### src/rtl/ef_i2s_pkg.sv
// Shared frame-format constants and state encoding for the multi-slot audio serial receiver.
package ef_i2s_pkg;

   typedef logic [1:0] frame_mode_t;

   localparam frame_mode_t I2S_MODE_I2S = 2'b00;
   localparam frame_mode_t I2S_MODE_LJ  = 2'b01;
   localparam frame_mode_t I2S_MODE_TDM = 2'b10;

   typedef enum logic {
      ST_IDLE = 1'b0,
      ST_RUN  = 1'b1
   } rx_state_t;

endpackage

### src/rtl/ef_i2s_sck_gen.sv
// Serial clock generator: prescaled SCK with one-cycle strobes on the cycle before each rise/fall.
module ef_i2s_sck_gen
   import ef_i2s_pkg::*;
#(
   parameter int PRE_W = 8
) (
   input  logic             clk,
   input  logic             rst,
   input  logic             load,
   input  logic             run,
   input  logic             stop,
   input  logic [PRE_W-1:0] prescaler,
   output logic             sck,
   output logic             rise_tick,
   output logic             fall_tick
);

   logic [PRE_W-1:0] cnt_r;
   logic             sck_r;
   logic             tick_s;

   assign tick_s    = run && (cnt_r == {PRE_W{1'b0}});
   assign rise_tick = tick_s && !sck_r;
   assign fall_tick = tick_s && sck_r;
   assign sck       = sck_r;

   // Half-period down-counter and SCK toggle register.
   always_ff @(posedge clk or posedge rst) begin
      if (rst) begin
         cnt_r <= {PRE_W{1'b0}};
         sck_r <= 1'b0;
      end else if (load) begin
         cnt_r <= prescaler;
         sck_r <= 1'b0;
      end else if (stop) begin
         cnt_r <= {PRE_W{1'b0}};
         sck_r <= 1'b0;
      end else if (tick_s) begin
         cnt_r <= prescaler;
         sck_r <= ~sck_r;
      end else if (run) begin
         cnt_r <= cnt_r - {{(PRE_W-1){1'b0}}, 1'b1};
      end
   end

endmodule

### src/rtl/ef_i2s_tdm_rx.sv
// Multi-slot I2S / left-justified / TDM receiver and bus master with a valid/ready sample output.
module ef_i2s_tdm_rx
   import ef_i2s_pkg::*;
#(
   parameter int SLOTS   = 2,
   parameter int SLOT_W  = 32,
   parameter int PRE_W   = 8,
   parameter int SLOT_IW = $clog2(SLOTS)
) (
   input  logic               clk,
   input  logic               rst,
   input  logic               en,
   input  logic [PRE_W-1:0]   sck_prescaler,
   input  logic [1:0]         frame_mode,
   input  logic [5:0]         sample_size,
   input  logic               sign_extend,
   input  logic [SLOTS-1:0]   slot_mask,
   output logic               sck,
   output logic               ws,
   input  logic               sdi,
   output logic               m_valid,
   input  logic               m_ready,
   output logic [31:0]        m_data,
   output logic [SLOT_IW-1:0] m_slot,
   output logic               overrun,
   input  logic               overrun_clr
);

   localparam int            FRAME     = SLOTS * SLOT_W;
   localparam int            FW        = $clog2(FRAME);
   localparam logic [FW-1:0] LAST_BIT  = FW'(FRAME - 1);
   localparam logic [FW-1:0] HALF_BIT  = FW'(FRAME / 2);
   localparam logic [FW-1:0] SLOT_W_F  = FW'(SLOT_W);
   localparam logic [FW-1:0] SLOT_LAST = FW'(SLOT_W - 1);
   localparam logic [FW-1:0] ONE_F     = FW'(1);
   localparam logic [5:0]    SLOT_W6   = 6'(SLOT_W);

   rx_state_t           state_r, state_nx_s;
   logic                load_s, run_s, stop_s, rise_s, fall_s;
   logic [FW-1:0]       bit_ctr_r, bit_nx_s, d_s;
   logic                ws_r, primed_r;
   frame_mode_t         mode_r;
   logic [5:0]          ss_r, ss_eff_s;
   logic [SLOT_W-2:0]   sr_r;
   logic [SLOT_W-1:0]   slot_word_s;
   logic [31:0]         slot32_s, word_s;
   logic [SLOT_IW-1:0]  slot_i_s;
   logic                complete_s, emit_s, load_out_s, drop_s;
   logic                m_valid_r, overrun_r;
   logic [31:0]         m_data_r;
   logic [SLOT_IW-1:0]  m_slot_r;

   function automatic logic ws_of(input frame_mode_t mode, input logic [FW-1:0] b);
      logic w;
      case (mode)
         I2S_MODE_I2S, I2S_MODE_LJ: w = (b >= HALF_BIT);
         default:                   w = (b == {FW{1'b0}});
      endcase
      return w;
   endfunction

   assign load_s = (state_r == ST_IDLE) && en;
   assign run_s  = (state_r == ST_RUN) && en;
   assign stop_s = (state_r == ST_RUN) && !en;

   ef_i2s_sck_gen #(.PRE_W(PRE_W)) u_sck_gen (
      .clk       (clk),
      .rst       (rst),
      .load      (load_s),
      .run       (run_s),
      .stop      (stop_s),
      .prescaler (sck_prescaler),
      .sck       (sck),
      .rise_tick (rise_s),
      .fall_tick (fall_s)
   );

   // Run-state register.
   always_ff @(posedge clk or posedge rst) begin
      if (rst) state_r <= ST_IDLE;
      else     state_r <= state_nx_s;
   end

   // Next-state decode.
   always_comb begin
      state_nx_s = state_r;
      case (state_r)
         ST_IDLE: if (en) state_nx_s = ST_RUN;  else state_nx_s = ST_IDLE;
         ST_RUN:  if (en) state_nx_s = ST_RUN;  else state_nx_s = ST_IDLE;
         default: state_nx_s = ST_IDLE;
      endcase
   end

   // Data-bit position (I2S lags ws by one bit), slot completion and word formatting.
   always_comb begin
      bit_nx_s = bit_ctr_r;
      d_s      = bit_ctr_r;
      ss_eff_s = sample_size;
      if (bit_ctr_r == LAST_BIT) bit_nx_s = {FW{1'b0}};
      else                       bit_nx_s = bit_ctr_r + ONE_F;
      if (mode_r != I2S_MODE_I2S)          d_s = bit_ctr_r;
      else if (bit_ctr_r == {FW{1'b0}})    d_s = LAST_BIT;
      else                                 d_s = bit_ctr_r - ONE_F;
      if ((sample_size == 6'd0) || (sample_size > SLOT_W6)) ss_eff_s = SLOT_W6;
      else                                                  ss_eff_s = sample_size;
      slot_i_s    = SLOT_IW'(d_s / SLOT_W_F);
      complete_s  = rise_s && ((d_s % SLOT_W_F) == SLOT_LAST);
      slot_word_s = {sr_r, sdi};
      slot32_s    = 32'(slot_word_s) >> (SLOT_W6 - ss_r);
      if (sign_extend && slot_word_s[SLOT_W-1]) word_s = slot32_s | (32'hFFFF_FFFF << ss_r);
      else                                      word_s = slot32_s;
      emit_s     = complete_s && !((mode_r == I2S_MODE_I2S) && !primed_r) && slot_mask[slot_i_s];
      load_out_s = emit_s && (!m_valid_r || m_ready);
      drop_s     = emit_s && m_valid_r && !m_ready;
   end

   // Bit counter, word select, shifter and per-run configuration capture.
   always_ff @(posedge clk or posedge rst) begin
      if (rst) begin
         bit_ctr_r <= {FW{1'b0}};
         ws_r      <= 1'b0;
         sr_r      <= {(SLOT_W-1){1'b0}};
         primed_r  <= 1'b0;
         mode_r    <= I2S_MODE_I2S;
         ss_r      <= 6'd0;
      end else if (load_s) begin
         bit_ctr_r <= {FW{1'b0}};
         ws_r      <= ws_of(frame_mode, {FW{1'b0}});
         primed_r  <= 1'b0;
         mode_r    <= frame_mode;
         ss_r      <= ss_eff_s;
      end else if (stop_s) begin
         bit_ctr_r <= {FW{1'b0}};
         ws_r      <= 1'b0;
      end else begin
         if (rise_s)     sr_r     <= slot_word_s[SLOT_W-2:0];
         if (complete_s) primed_r <= 1'b1;
         if (fall_s) begin
            bit_ctr_r <= bit_nx_s;
            ws_r      <= ws_of(mode_r, bit_nx_s);
         end
      end
   end

   // Output stream register and sticky overrun flag; a new set beats a clear.
   always_ff @(posedge clk or posedge rst) begin
      if (rst) begin
         m_valid_r <= 1'b0;
         m_data_r  <= 32'd0;
         m_slot_r  <= {SLOT_IW{1'b0}};
         overrun_r <= 1'b0;
      end else begin
         if (load_out_s) begin
            m_valid_r <= 1'b1;
            m_data_r  <= word_s;
            m_slot_r  <= slot_i_s;
         end else if (m_ready) begin
            m_valid_r <= 1'b0;
         end
         if (drop_s)           overrun_r <= 1'b1;
         else if (overrun_clr) overrun_r <= 1'b0;
      end
   end

   assign ws      = ws_r;
   assign m_valid = m_valid_r;
   assign m_data  = m_data_r;
   assign m_slot  = m_slot_r;
   assign overrun = overrun_r;

endmodule

### config.mk
export PLATFORM = asap7
export DESIGN_NAME = ef_i2s_tdm_rx
export DESIGN_NICKNAME = d
export VERILOG_FILES = /design/src/rtl/ef_i2s_pkg.sv /design/src/rtl/ef_i2s_sck_gen.sv /design/src/rtl/ef_i2s_tdm_rx.sv
export SDC_FILE = /design/constraint.sdc
export NUM_CORES = 1
export LEC_CHECK = 0
export BUFFER_PORTS_ARGS = -buffer_cell BUFx2_ASAP7_75t_R
export CORE_ASPECT_RATIO = 2
export CORE_MARGIN = 0.5
export CORE_UTILIZATION = 45
export CORNER = TC
export DETAILED_ROUTE_END_ITERATION = 10
export HOLD_SLACK_MARGIN = 12.0
export MAX_ROUTING_LAYER = M5
export PLACE_DENSITY = 0.65
export SYNTH_ARGS = -nofsm -noshare
export SYNTH_HDL_FRONTEND = slang
export SYNTH_SLANG_ARGS = --single-unit
### constraint.sdc
# times in ps, capacitances in fF
create_clock -name clk -period 460 [get_ports clk]
set_input_delay 46 -clock clk [delete_from_list [all_inputs] [get_ports clk]]
set_output_delay 46 -clock clk [all_outputs]
set_load 10 [all_outputs]
==> results.toml, run 1 <==
[sta]
period_share_pct = 85.6
fin_tns_setup_ps = 0
grt_setup_unrepaired = "false"
report.final.slew_viol_count = 0
period_needed_ps = 394
tightestPinTransition_ps = 163
final-setup-viol-count = 0
hold_viol_final = 0
timing.fmax_ghz = 2.54
relSlewSlack_pct = 48.9
clock_skew_ps = 5.34

[final_layout]
area_growth_pct = 13.7
drive_gt1_share_pct = 40.8
num-fill-cells = 1242
nets = 944
stdcell_area_um2 = 114
fin_util_pct = 51.7
n_antenna_cell = 0
instances_no_fill = 1079
layout_common_cells = "DFFASRHQNx1, TIEHIx1, BUFx2"

[logic_synthesis]
synth-seq-cells = 92
yosys.area_share.simple_pct = 23.7
synth_xor_area_share_pct = 1.76
synth_top_area_cell = "DFFASRHQNx1"
ys_types = 37
netlist_area_um2 = 100
synth_compound_area_share_pct = 32.4
synth_top_cell_area_share_pct = 34.8
ys_warn_count = 1
synth_area_leaders = "DFFASRHQNx1, OA211x2, AOI21x1, OA21x2, OR3x1"
ys_seq_area_share_pct = 34.8
syn-instance-count = 773
synth_adder_area_share_pct = 0
synth_comb_area_leader = "compound AO/OA/AOI/OAI gates"
synth_ff_type = "DFFASRHQNx1"
syn_area_per_cell_um2 = 0.130
ys_async_sr_fraction_pct = 100

[placed_design]
dpl.hpwl_um = 1690
dp_cells = 1043
gp_congestion = 0.683
dpl_cell_area_um2 = 111
port_buffers = 61

[grt]
overflow = 0
grt_pass1_wl_um = 3600
grt_max_degree = 63
first_global_vias = 7111
track_usage_pct = 14.2

[detailed_routing]
drc = 0
vias_per_cell = 7.31
drt_iter0_drc = 276
postRouteAntennaNets = 0
vias = 7888
drt_first_pass_iters = 4
wl_per_cell_um = 2.14
wl_um = 2310

[clock_network]
ctsResizeCount = 0
htreeDepth = 3
clock-sinks = 92
cts_tree = "built"
cts_buffer_depth = 2
root_buffer = "BUFx4"
cts.clk_slew.worst_paths_ps = 28
clock_latency_ps = 67
numCtsBuffers = 9

[critical_path]
crit_fanout = 18
startpoint_type = "register"
cp.required_ps = 509
cp.arrival_ps = 443
endpoint_kind = "register"
worstSetupPathType = "register to register"

[floorplan]
fp-row-count = 78
io_pins = 62
die-area_um2 = 256
fp.dieW_um = 11.6
die_h_um = 22.1
initial_core_util_pct = 45.5
core_area_um2 = 221

[run_status]
status = "complete, no violations"

[pwr]
p_leak_nw = 92.1
finalPower_w = 0.000717
power_density_nw_per_um2 = 6290
ir_drop_mv = 2.01

[worst_hold_path]
holdCritPathClass = "input pin to register"

[run]
timing.max_cap.violations = 0
-- worst paths after layout --
path,start,endpoint,slack (ps),cells past startpoint
max in group asynchronous,rst,u_sck_gen.cnt_r[6],334,4
setup reg to reg,u_sck_gen.cnt_r[0],m_data[27],66,5
hold / removal,sck_prescaler[0],u_sck_gen.cnt_r[0],17,3
hold reg to reg,m_data[21],m_data[21],57,1
setup / recovery,u_sck_gen.cnt_r[0],m_data[27],66,5
min in group asynchronous,rst,sr_r[3],18,3
-- cells by family after synthesis --
group / Yosys count
other: 1
AOI/OAI and AO/OA: 282
buffers and inverters: 128
DFF: 92
xor gates and xnor gates: 11
and+or+nand+nor: 259
-- layout make-up --
cell class,instances,area [µm²],area share [%]
clock buffers,12,1.37,1.20
clock inverters,3,0.248,0.217
inverters,75,3.32,2.91
multi-input cells,552,58.1,50.9
flip-flops and latches,92,34.9,30.6
well taps,156,4.55,3.99
tie cells,92,4.02,3.53
repair buffers,97,7.58,6.65
-- worst max-delay path, cell delays in order (launching register included) --
cell and delay (ps):
DFFASRHQNx1 80, AND5x2 61, AND5x1 53, AND5x1 107, OR2x2 45, OA21x2 23
-- flip-flops by register name, summed over array words and instances (netlist names) --
signal	flops
u_sck_gen.sck	1
ws	1
state_r	1
m_valid	1
m_slot	1
sr_r	31
overrun	1
bit_ctr_r	6
primed_r	1
u_sck_gen.cnt_r	8
mode_r	2
m_data	32
ss_r	6
-- routing by layer --
layer / vias up / global-route usage, % / routed length (µm)
M1: 2967 / - / -
M2: 4435 / 24.6 / 841
M3: 435 / 24.2 / 1250
M4: 51 / 1.65 / 162
M5: 0 / 2.51 / 59
M6: 0 / - / 0
M7: - / - / 0
-- power breakdown --
| group | leakage, nW | switching, W | total (W) | internal, W |
|---|---|---|---|---|
| Combinational | 73.9 | 0.000205 | 0.000369 | 0.000164 |
| Sequential | 16.2 | 0.0000159 | 0.000212 | 0.000196 |
| Clock | 1.97 | 0.0000791 | 0.000136 | 0.0000567 |
-- timing repair --
| action | 4_1_cts | 5_1_grt |
|---|---|---|
| hold buffers | 18 | 3 |
| setup buffers | 0 | 0 |
| hold endpoints to repair | 49 | 3 |
-- cell usage after synthesis (7+ instances only) --
library cell and instances:
AND2x2 55, OR4x1 9, AOI211x1 7, AND3x1 23
BUFx2 46, AO22x1 8, XNOR2x2 9, NAND2x1 29
AOI21x1 50, DFFASRHQNx1 92, OR3x1 59, OR2x2 53
INVx1 75, OA211x2 72, AO21x1 39, OAI21x1 17
AO221x1 13, OA21x2 55, NOR2x1 13
-- through the flow --
stage                     worst slack, ps  hold WS [ps]
after detailed placement             69.2          57.6
after floorplan                       111          35.6
after global routing                 56.0          12.1
after CTS                            69.7          12.6
final                                66.2          16.8
after global placement               71.2          57.6
No activity file was read; power rests on OpenSTA's default activity.
==> run 2: changes to the inputs <==
--- a/config.mk
+++ b/config.mk
@@ -6,7 +6,7 @@
 export NUM_CORES = 1
 export LEC_CHECK = 0
 export BUFFER_PORTS_ARGS = -buffer_cell BUFx2_ASAP7_75t_R
-export CORE_ASPECT_RATIO = 2
+export CORE_ASPECT_RATIO = 1.25
 export CORE_MARGIN = 0.5
 export CORE_UTILIZATION = 45
 export CORNER = TC
==> run 2 against run 1 <==
  * Utilization is 0.60 points higher
  * Via count is 1.2% lower
  * Global-route usage is 0.40 points lower
  * Clock-buffer cell count is 3 lower
  * First-iteration DRC count is 35% lower
  * Register-to-register slack worse by 26 ps
  * Wire length is 5.1% lower
  * Critical path depth is 3 higher
  * Critical path type unchanged
==> results.toml, run 2 (synthesized netlist as in run 1, its figures left out) <==
[clock_network]
cts.clk_slew.worst_paths_ps = 32
clock_latency_ps = 70
cts_setup_buffers = 0
cts_tree = "built"
cts_buffer_depth = 2
clock-sinks = 92
htreeDepth = 3
numCtsBuffers = 9
root_buffer = "BUFx4"
hold_buffers = 29
ctsResizeCount = 0

[critical_path]
path_cells = "BUFx3 > AND4x1 > XNOR2x2 > NOR2x1 > AND2x2 > AOI221x1 > OA211x2 > AOI21x1"
critical_path.max_stage_delay_ps = 84
r2r_cells = 8
endpoint_kind = "register"
crit_path_top_delay_cell = "DFFASRHQNx1"
cp.required_ps = 508
worstSetupPathType = "register to register"
startpoint_type = "register"
crit_fanout = 37
cp.arrival_ps = 468

[detailed_routing]
postRouteAntennaNets = 0
drc = 0
wl_um = 2190
vias_per_cell = 7.36
drt_iter0_drc = 180
vias = 7795
wl_per_cell_um = 2.07
drt_first_pass_iters = 4

[pwr]
power_density_nw_per_um2 = 6270
ir_drop_mv = 2.15
p_leak_nw = 93.1
finalPower_w = 0.000717

[run]
timing.max_cap.violations = 0

[sta]
relSlewSlack_pct = 43.3
fin_tns_setup_ps = 0
clock_skew_ps = 5.90
tightestPinTransition_ps = 182
period_needed_ps = 419
period_share_pct = 91.2
final-setup-viol-count = 0
hold_viol_final = 0
timing.fmax_ghz = 2.38
report.final.slew_viol_count = 0
grt_setup_unrepaired = "false"

[worst_hold_path]
whs_path_depth = 4
holdCritPathClass = "input pin to register"

[placed_design]
dpl_cell_area_um2 = 110
port_buffers = 61
dpl.hpwl_um = 1670
gp_congestion = 0.592

[final_layout]
drive_gt1_share_pct = 41.7
n_antenna_cell = 0
largest_register_ffs = 32
stdcell_area_um2 = 114
area_growth_pct = 14.1
layout_common_cells = "DFFASRHQNx1, TIEHIx1, BUFx2"
nets = 957

[floorplan]
core_area_um2 = 219
die_h_um = 17.7
die-area_um2 = 254
fp-row-count = 61
initial_core_util_pct = 45.8
io_pins = 62
fp.dieW_um = 14.4

[grt]
first_global_vias = 7310
grt_max_degree = 56
overflow = 0
track_usage_pct = 13.8
grt_pass1_wl_um = 3550

[run_status]
status = "complete, no violations"
[run 2: changes by cell type in the layout (fill, tap and decap cells not counted)]
cell and change:
INVx6 +1, BUFx10 -2, INVx4 -1, BUFx8 -1
INVx5 +1, BUFx2 +7, CKINVDCx6p67 +2, INVx3 +1
BUFx3 +6
[run 2: worst max-delay path, delay by kind of cell (launching register included)]
family          cells  cell delay [ps]
compound gates      3               74
flops               1               84
simple gates        3              124
buf+inv             1               60
xor+xnor            1               52
[run 2: metal layers]
metal	routed length, µm	global-route usage [%]	vias up
M1	-	-	2994
M2	790	23.2	4367
M3	1210	23.3	375
M4	128	1.81	59
M5	70	3.22	0
M6	0	-	0
M7	0	-	-
[run 2: layout make-up]
cell class / count / area (µm²)
Clock inverter: 7 / 1.15
Sequential cell: 92 / 34.9
Inverter: 75 / 3.32
Clock buffer: 9 / 0.919
Tie cell: 92 / 4.02
Timing Repair Buffer: 110 / 8.49
Multi-Input combinational cell: 552 / 58.1
Fill cell: 1244 / 104
Tap cell: 122 / 3.56
[run 2: final timing paths]
path	to	slack [ps]	from
worst max register to register	m_data[7]	41	ss_r[1]
worst min register to register	m_data[23]	56	m_data[23]
worst min-delay path	m_valid	19	m_ready
min in group asynchronous	u_sck_gen.cnt_r[2]	23	rst
max in group asynchronous	m_data[3]	330	rst
worst max-delay path	m_data[7]	41	ss_r[1]
[run 2: through the flow]
stage               util, %  setup slack (ps)  std cells  hold slack [ps]
global route           52.3              22.4       1059             13.2
CTS                    52.3              41.2       1059             15.4
detailed placement     50.4              44.7       1014             58.4
global placement       50.4              48.3       1014             57.2
finish                 52.3              40.6       1059             18.7
floorplan                 -               111        864             35.6
[run 2: power by group]
| part | switching (W) | total [W] | internal, W |
|---|---|---|---|
| Sequential | 0.0000161 | 0.000212 | 0.000196 |
| Combinational | 0.000202 | 0.000368 | 0.000166 |
| Clock | 0.0000916 | 0.000137 | 0.0000453 |
==> run 3: changes to the inputs <==
--- a/config.mk
+++ b/config.mk
@@ -14,6 +14,7 @@
 export HOLD_SLACK_MARGIN = 12.0
 export MAX_ROUTING_LAYER = M5
 export PLACE_DENSITY = 0.65
+export REMOVE_ABC_BUFFERS = 1
 export SYNTH_ARGS = -nofsm -noshare
 export SYNTH_HDL_FRONTEND = slang
 export SYNTH_SLANG_ARGS = --single-unit
==> run 3 against run 2 <==
  * Sequential cell count did not move
  * Via count about the same
  * Non-clock buffer count shrank 2
  * Critical path depth increased by 1
  * Clock-buffer cell count is 3 higher
  * Utilization fell by 0.25 points
  * Register-to-register slack better by 3 ps
  * Clock power up 4%
  * First-iteration DRC count down 2.8%
  * Worst setup slack better by 3.2 ps
  * Clock skew is 0.59 ps lower
==> results.toml, run 3 (synthesized netlist as in run 1, its figures left out) <==
[floorplan]
io_pins = 62
fp.dieW_um = 14.4
die-area_um2 = 254
initial_core_util_pct = 45.8
die_h_um = 17.7
core_area_um2 = 219
fp-row-count = 61

[sta]
hold_viol_final = 0
grt_setup_unrepaired = "false"
report.final.slew_viol_count = 0
relSlewSlack_pct = 32.4
period_needed_ps = 416
period_share_pct = 90.5
whs_ps = 17.1
final-setup-viol-count = 0
timing.fmax_ghz = 2.40
clock_skew_ps = 5.31
tightestPinTransition_ps = 216

[clock_network]
root_buffer = "BUFx4"
cts_tree = "built"
numCtsBuffers = 9
cts_setup_buffers = 0
cts_buffer_depth = 2
clock-sinks = 92
cts.clk_slew.worst_paths_ps = 28
hold_buffers = 23
htreeDepth = 3
ctsResizeCount = 0
clock_latency_ps = 68

[final_layout]
largest_register_ffs = 32
multi_input_area_um2 = 58.1
n_antenna_cell = 0
drive_gt1_share_pct = 41.6
layout_common_cells = "DFFASRHQNx1, TIEHIx1, BUFx2"
stdcell_area_um2 = 114
area_growth_pct = 13.5
regArea_um2 = 34.9
instances_no_fill = 1057
nets = 955
num-fill-cells = 1246

[detailed_routing]
drc = 0
postRouteAntennaNets = 0
vias_per_cell = 7.38
drt_iter0_drc = 175
wl_per_cell_um = 2.02
wl_um = 2130
vias = 7797
drt_first_pass_iters = 4
wl_m4_um = 125
wl_m2_um = 838
wl_m3_um = 1130

[grt]
track_usage_pct = 13.2
first_global_vias = 6918
grt_pass1_wl_um = 3410
overflow = 0
grt_max_degree = 64

[pwr]
finalPower_w = 0.000719
ir_drop_mv = 1.97
power_density_nw_per_um2 = 6310
p_leak_nw = 93.0

[critical_path]
crit_path_top_delay_cell = "DFFASRHQNx1"
critical_path.max_stage_delay_ps = 74
worstSetupPathType = "register to register"
r2r_start = "ss_r[1]"
endpoint_kind = "register"
startpoint = "ss_r[1]"
crit_fanout = 62
cp.required_ps = 509
rrSetupSlack_ps = 44
crit_buf_inv = 3
critPathTopFamily = "compound AO/OA/AOI/OAI gates"
r2r_cells = 9
cp_num_cells = 9
startpoint_type = "register"
worstSetupEndpoint = "m_data[4]"
cp.arrival_ps = 466
rr_endpoint = "m_data[4]"
worst_path_most_repeated_cell = "OA211x2"
path_cells = "BUFx3 > INVx2 > BUFx6f > OA211x2 > AO21x1 > OA21x2 > OA33x2 > OA211x2 > AOI21x1"

[placed_design]
port_buffers = 61
dpl.hpwl_um = 1590
dp_cells = 1012
gp_congestion = 0.590
dpl_cell_area_um2 = 110

[worst_hold_path]
holdCritPathClass = "input pin to register"

[run_status]
status = "complete, no violations"

[run]
timing.max_cap.violations = 0
## run 3: worst min-delay path: cells and delay by family
| family | cells | cell delay (ps) |
|---|---|---|
| buffers and inverters | 1 | 15 |
| AOI/OAI and AO/OA | 2 | 40 |
## run 3: cell type report
type	count	share of cell area, %
clock buffer	12	1.20
clock inverter	4	0.333
inverter	75	2.92
multi-input combinational	552	51.0
sequential	92	30.6
tap	122	3.12
tie	92	3.53
timing repair buffer	108	7.25
## run 3: how the worst min path moves through the flow
stage / cells past startpoint / to / from / slack, ps
detailed placement: 1 / m_data[13] / m_data[13] / 58
global route: 3 / u_sck_gen.cnt_r[7] / sck_prescaler[7] / 12
global placement: 1 / m_data[13] / m_data[13] / 57
floorplan: 0 / state_r / en / 36
CTS: 3 / u_sck_gen.cnt_r[0] / sck_prescaler[0] / 12
finish: 3 / u_sck_gen.cnt_r[7] / sck_prescaler[7] / 17
## run 3: power by group
group	internal [W]	leakage (nW)	switching (W)
clock network	0.0000584	2.15	0.0000838
registers	0.000196	16.2	0.0000154
logic	0.000164	74.7	0.000201
## run 3: routing by layer
metal | track usage (%) | part of all wire (%) | up-vias
M5 | 2.40 | 1.8 | 0
M7 | - | 0 | -
M2 | 24.1 | 39 | 4411
M4 | 1.76 | 5.9 | 49
M3 | 21.2 | 53 | 347
M6 | - | 0 | 0
M1 | - | - | 2990
## run 3: through the flow
stage,TNS [ps],utilization [%],worst slack (ps)
after global placement,0,50.3,55.2
after CTS,0,51.9,52.2
after detailed placement,0,50.3,51.5
after floorplan,-3107,-,-127
final,0,52.1,43.8
after global routing,0,52.1,36.1
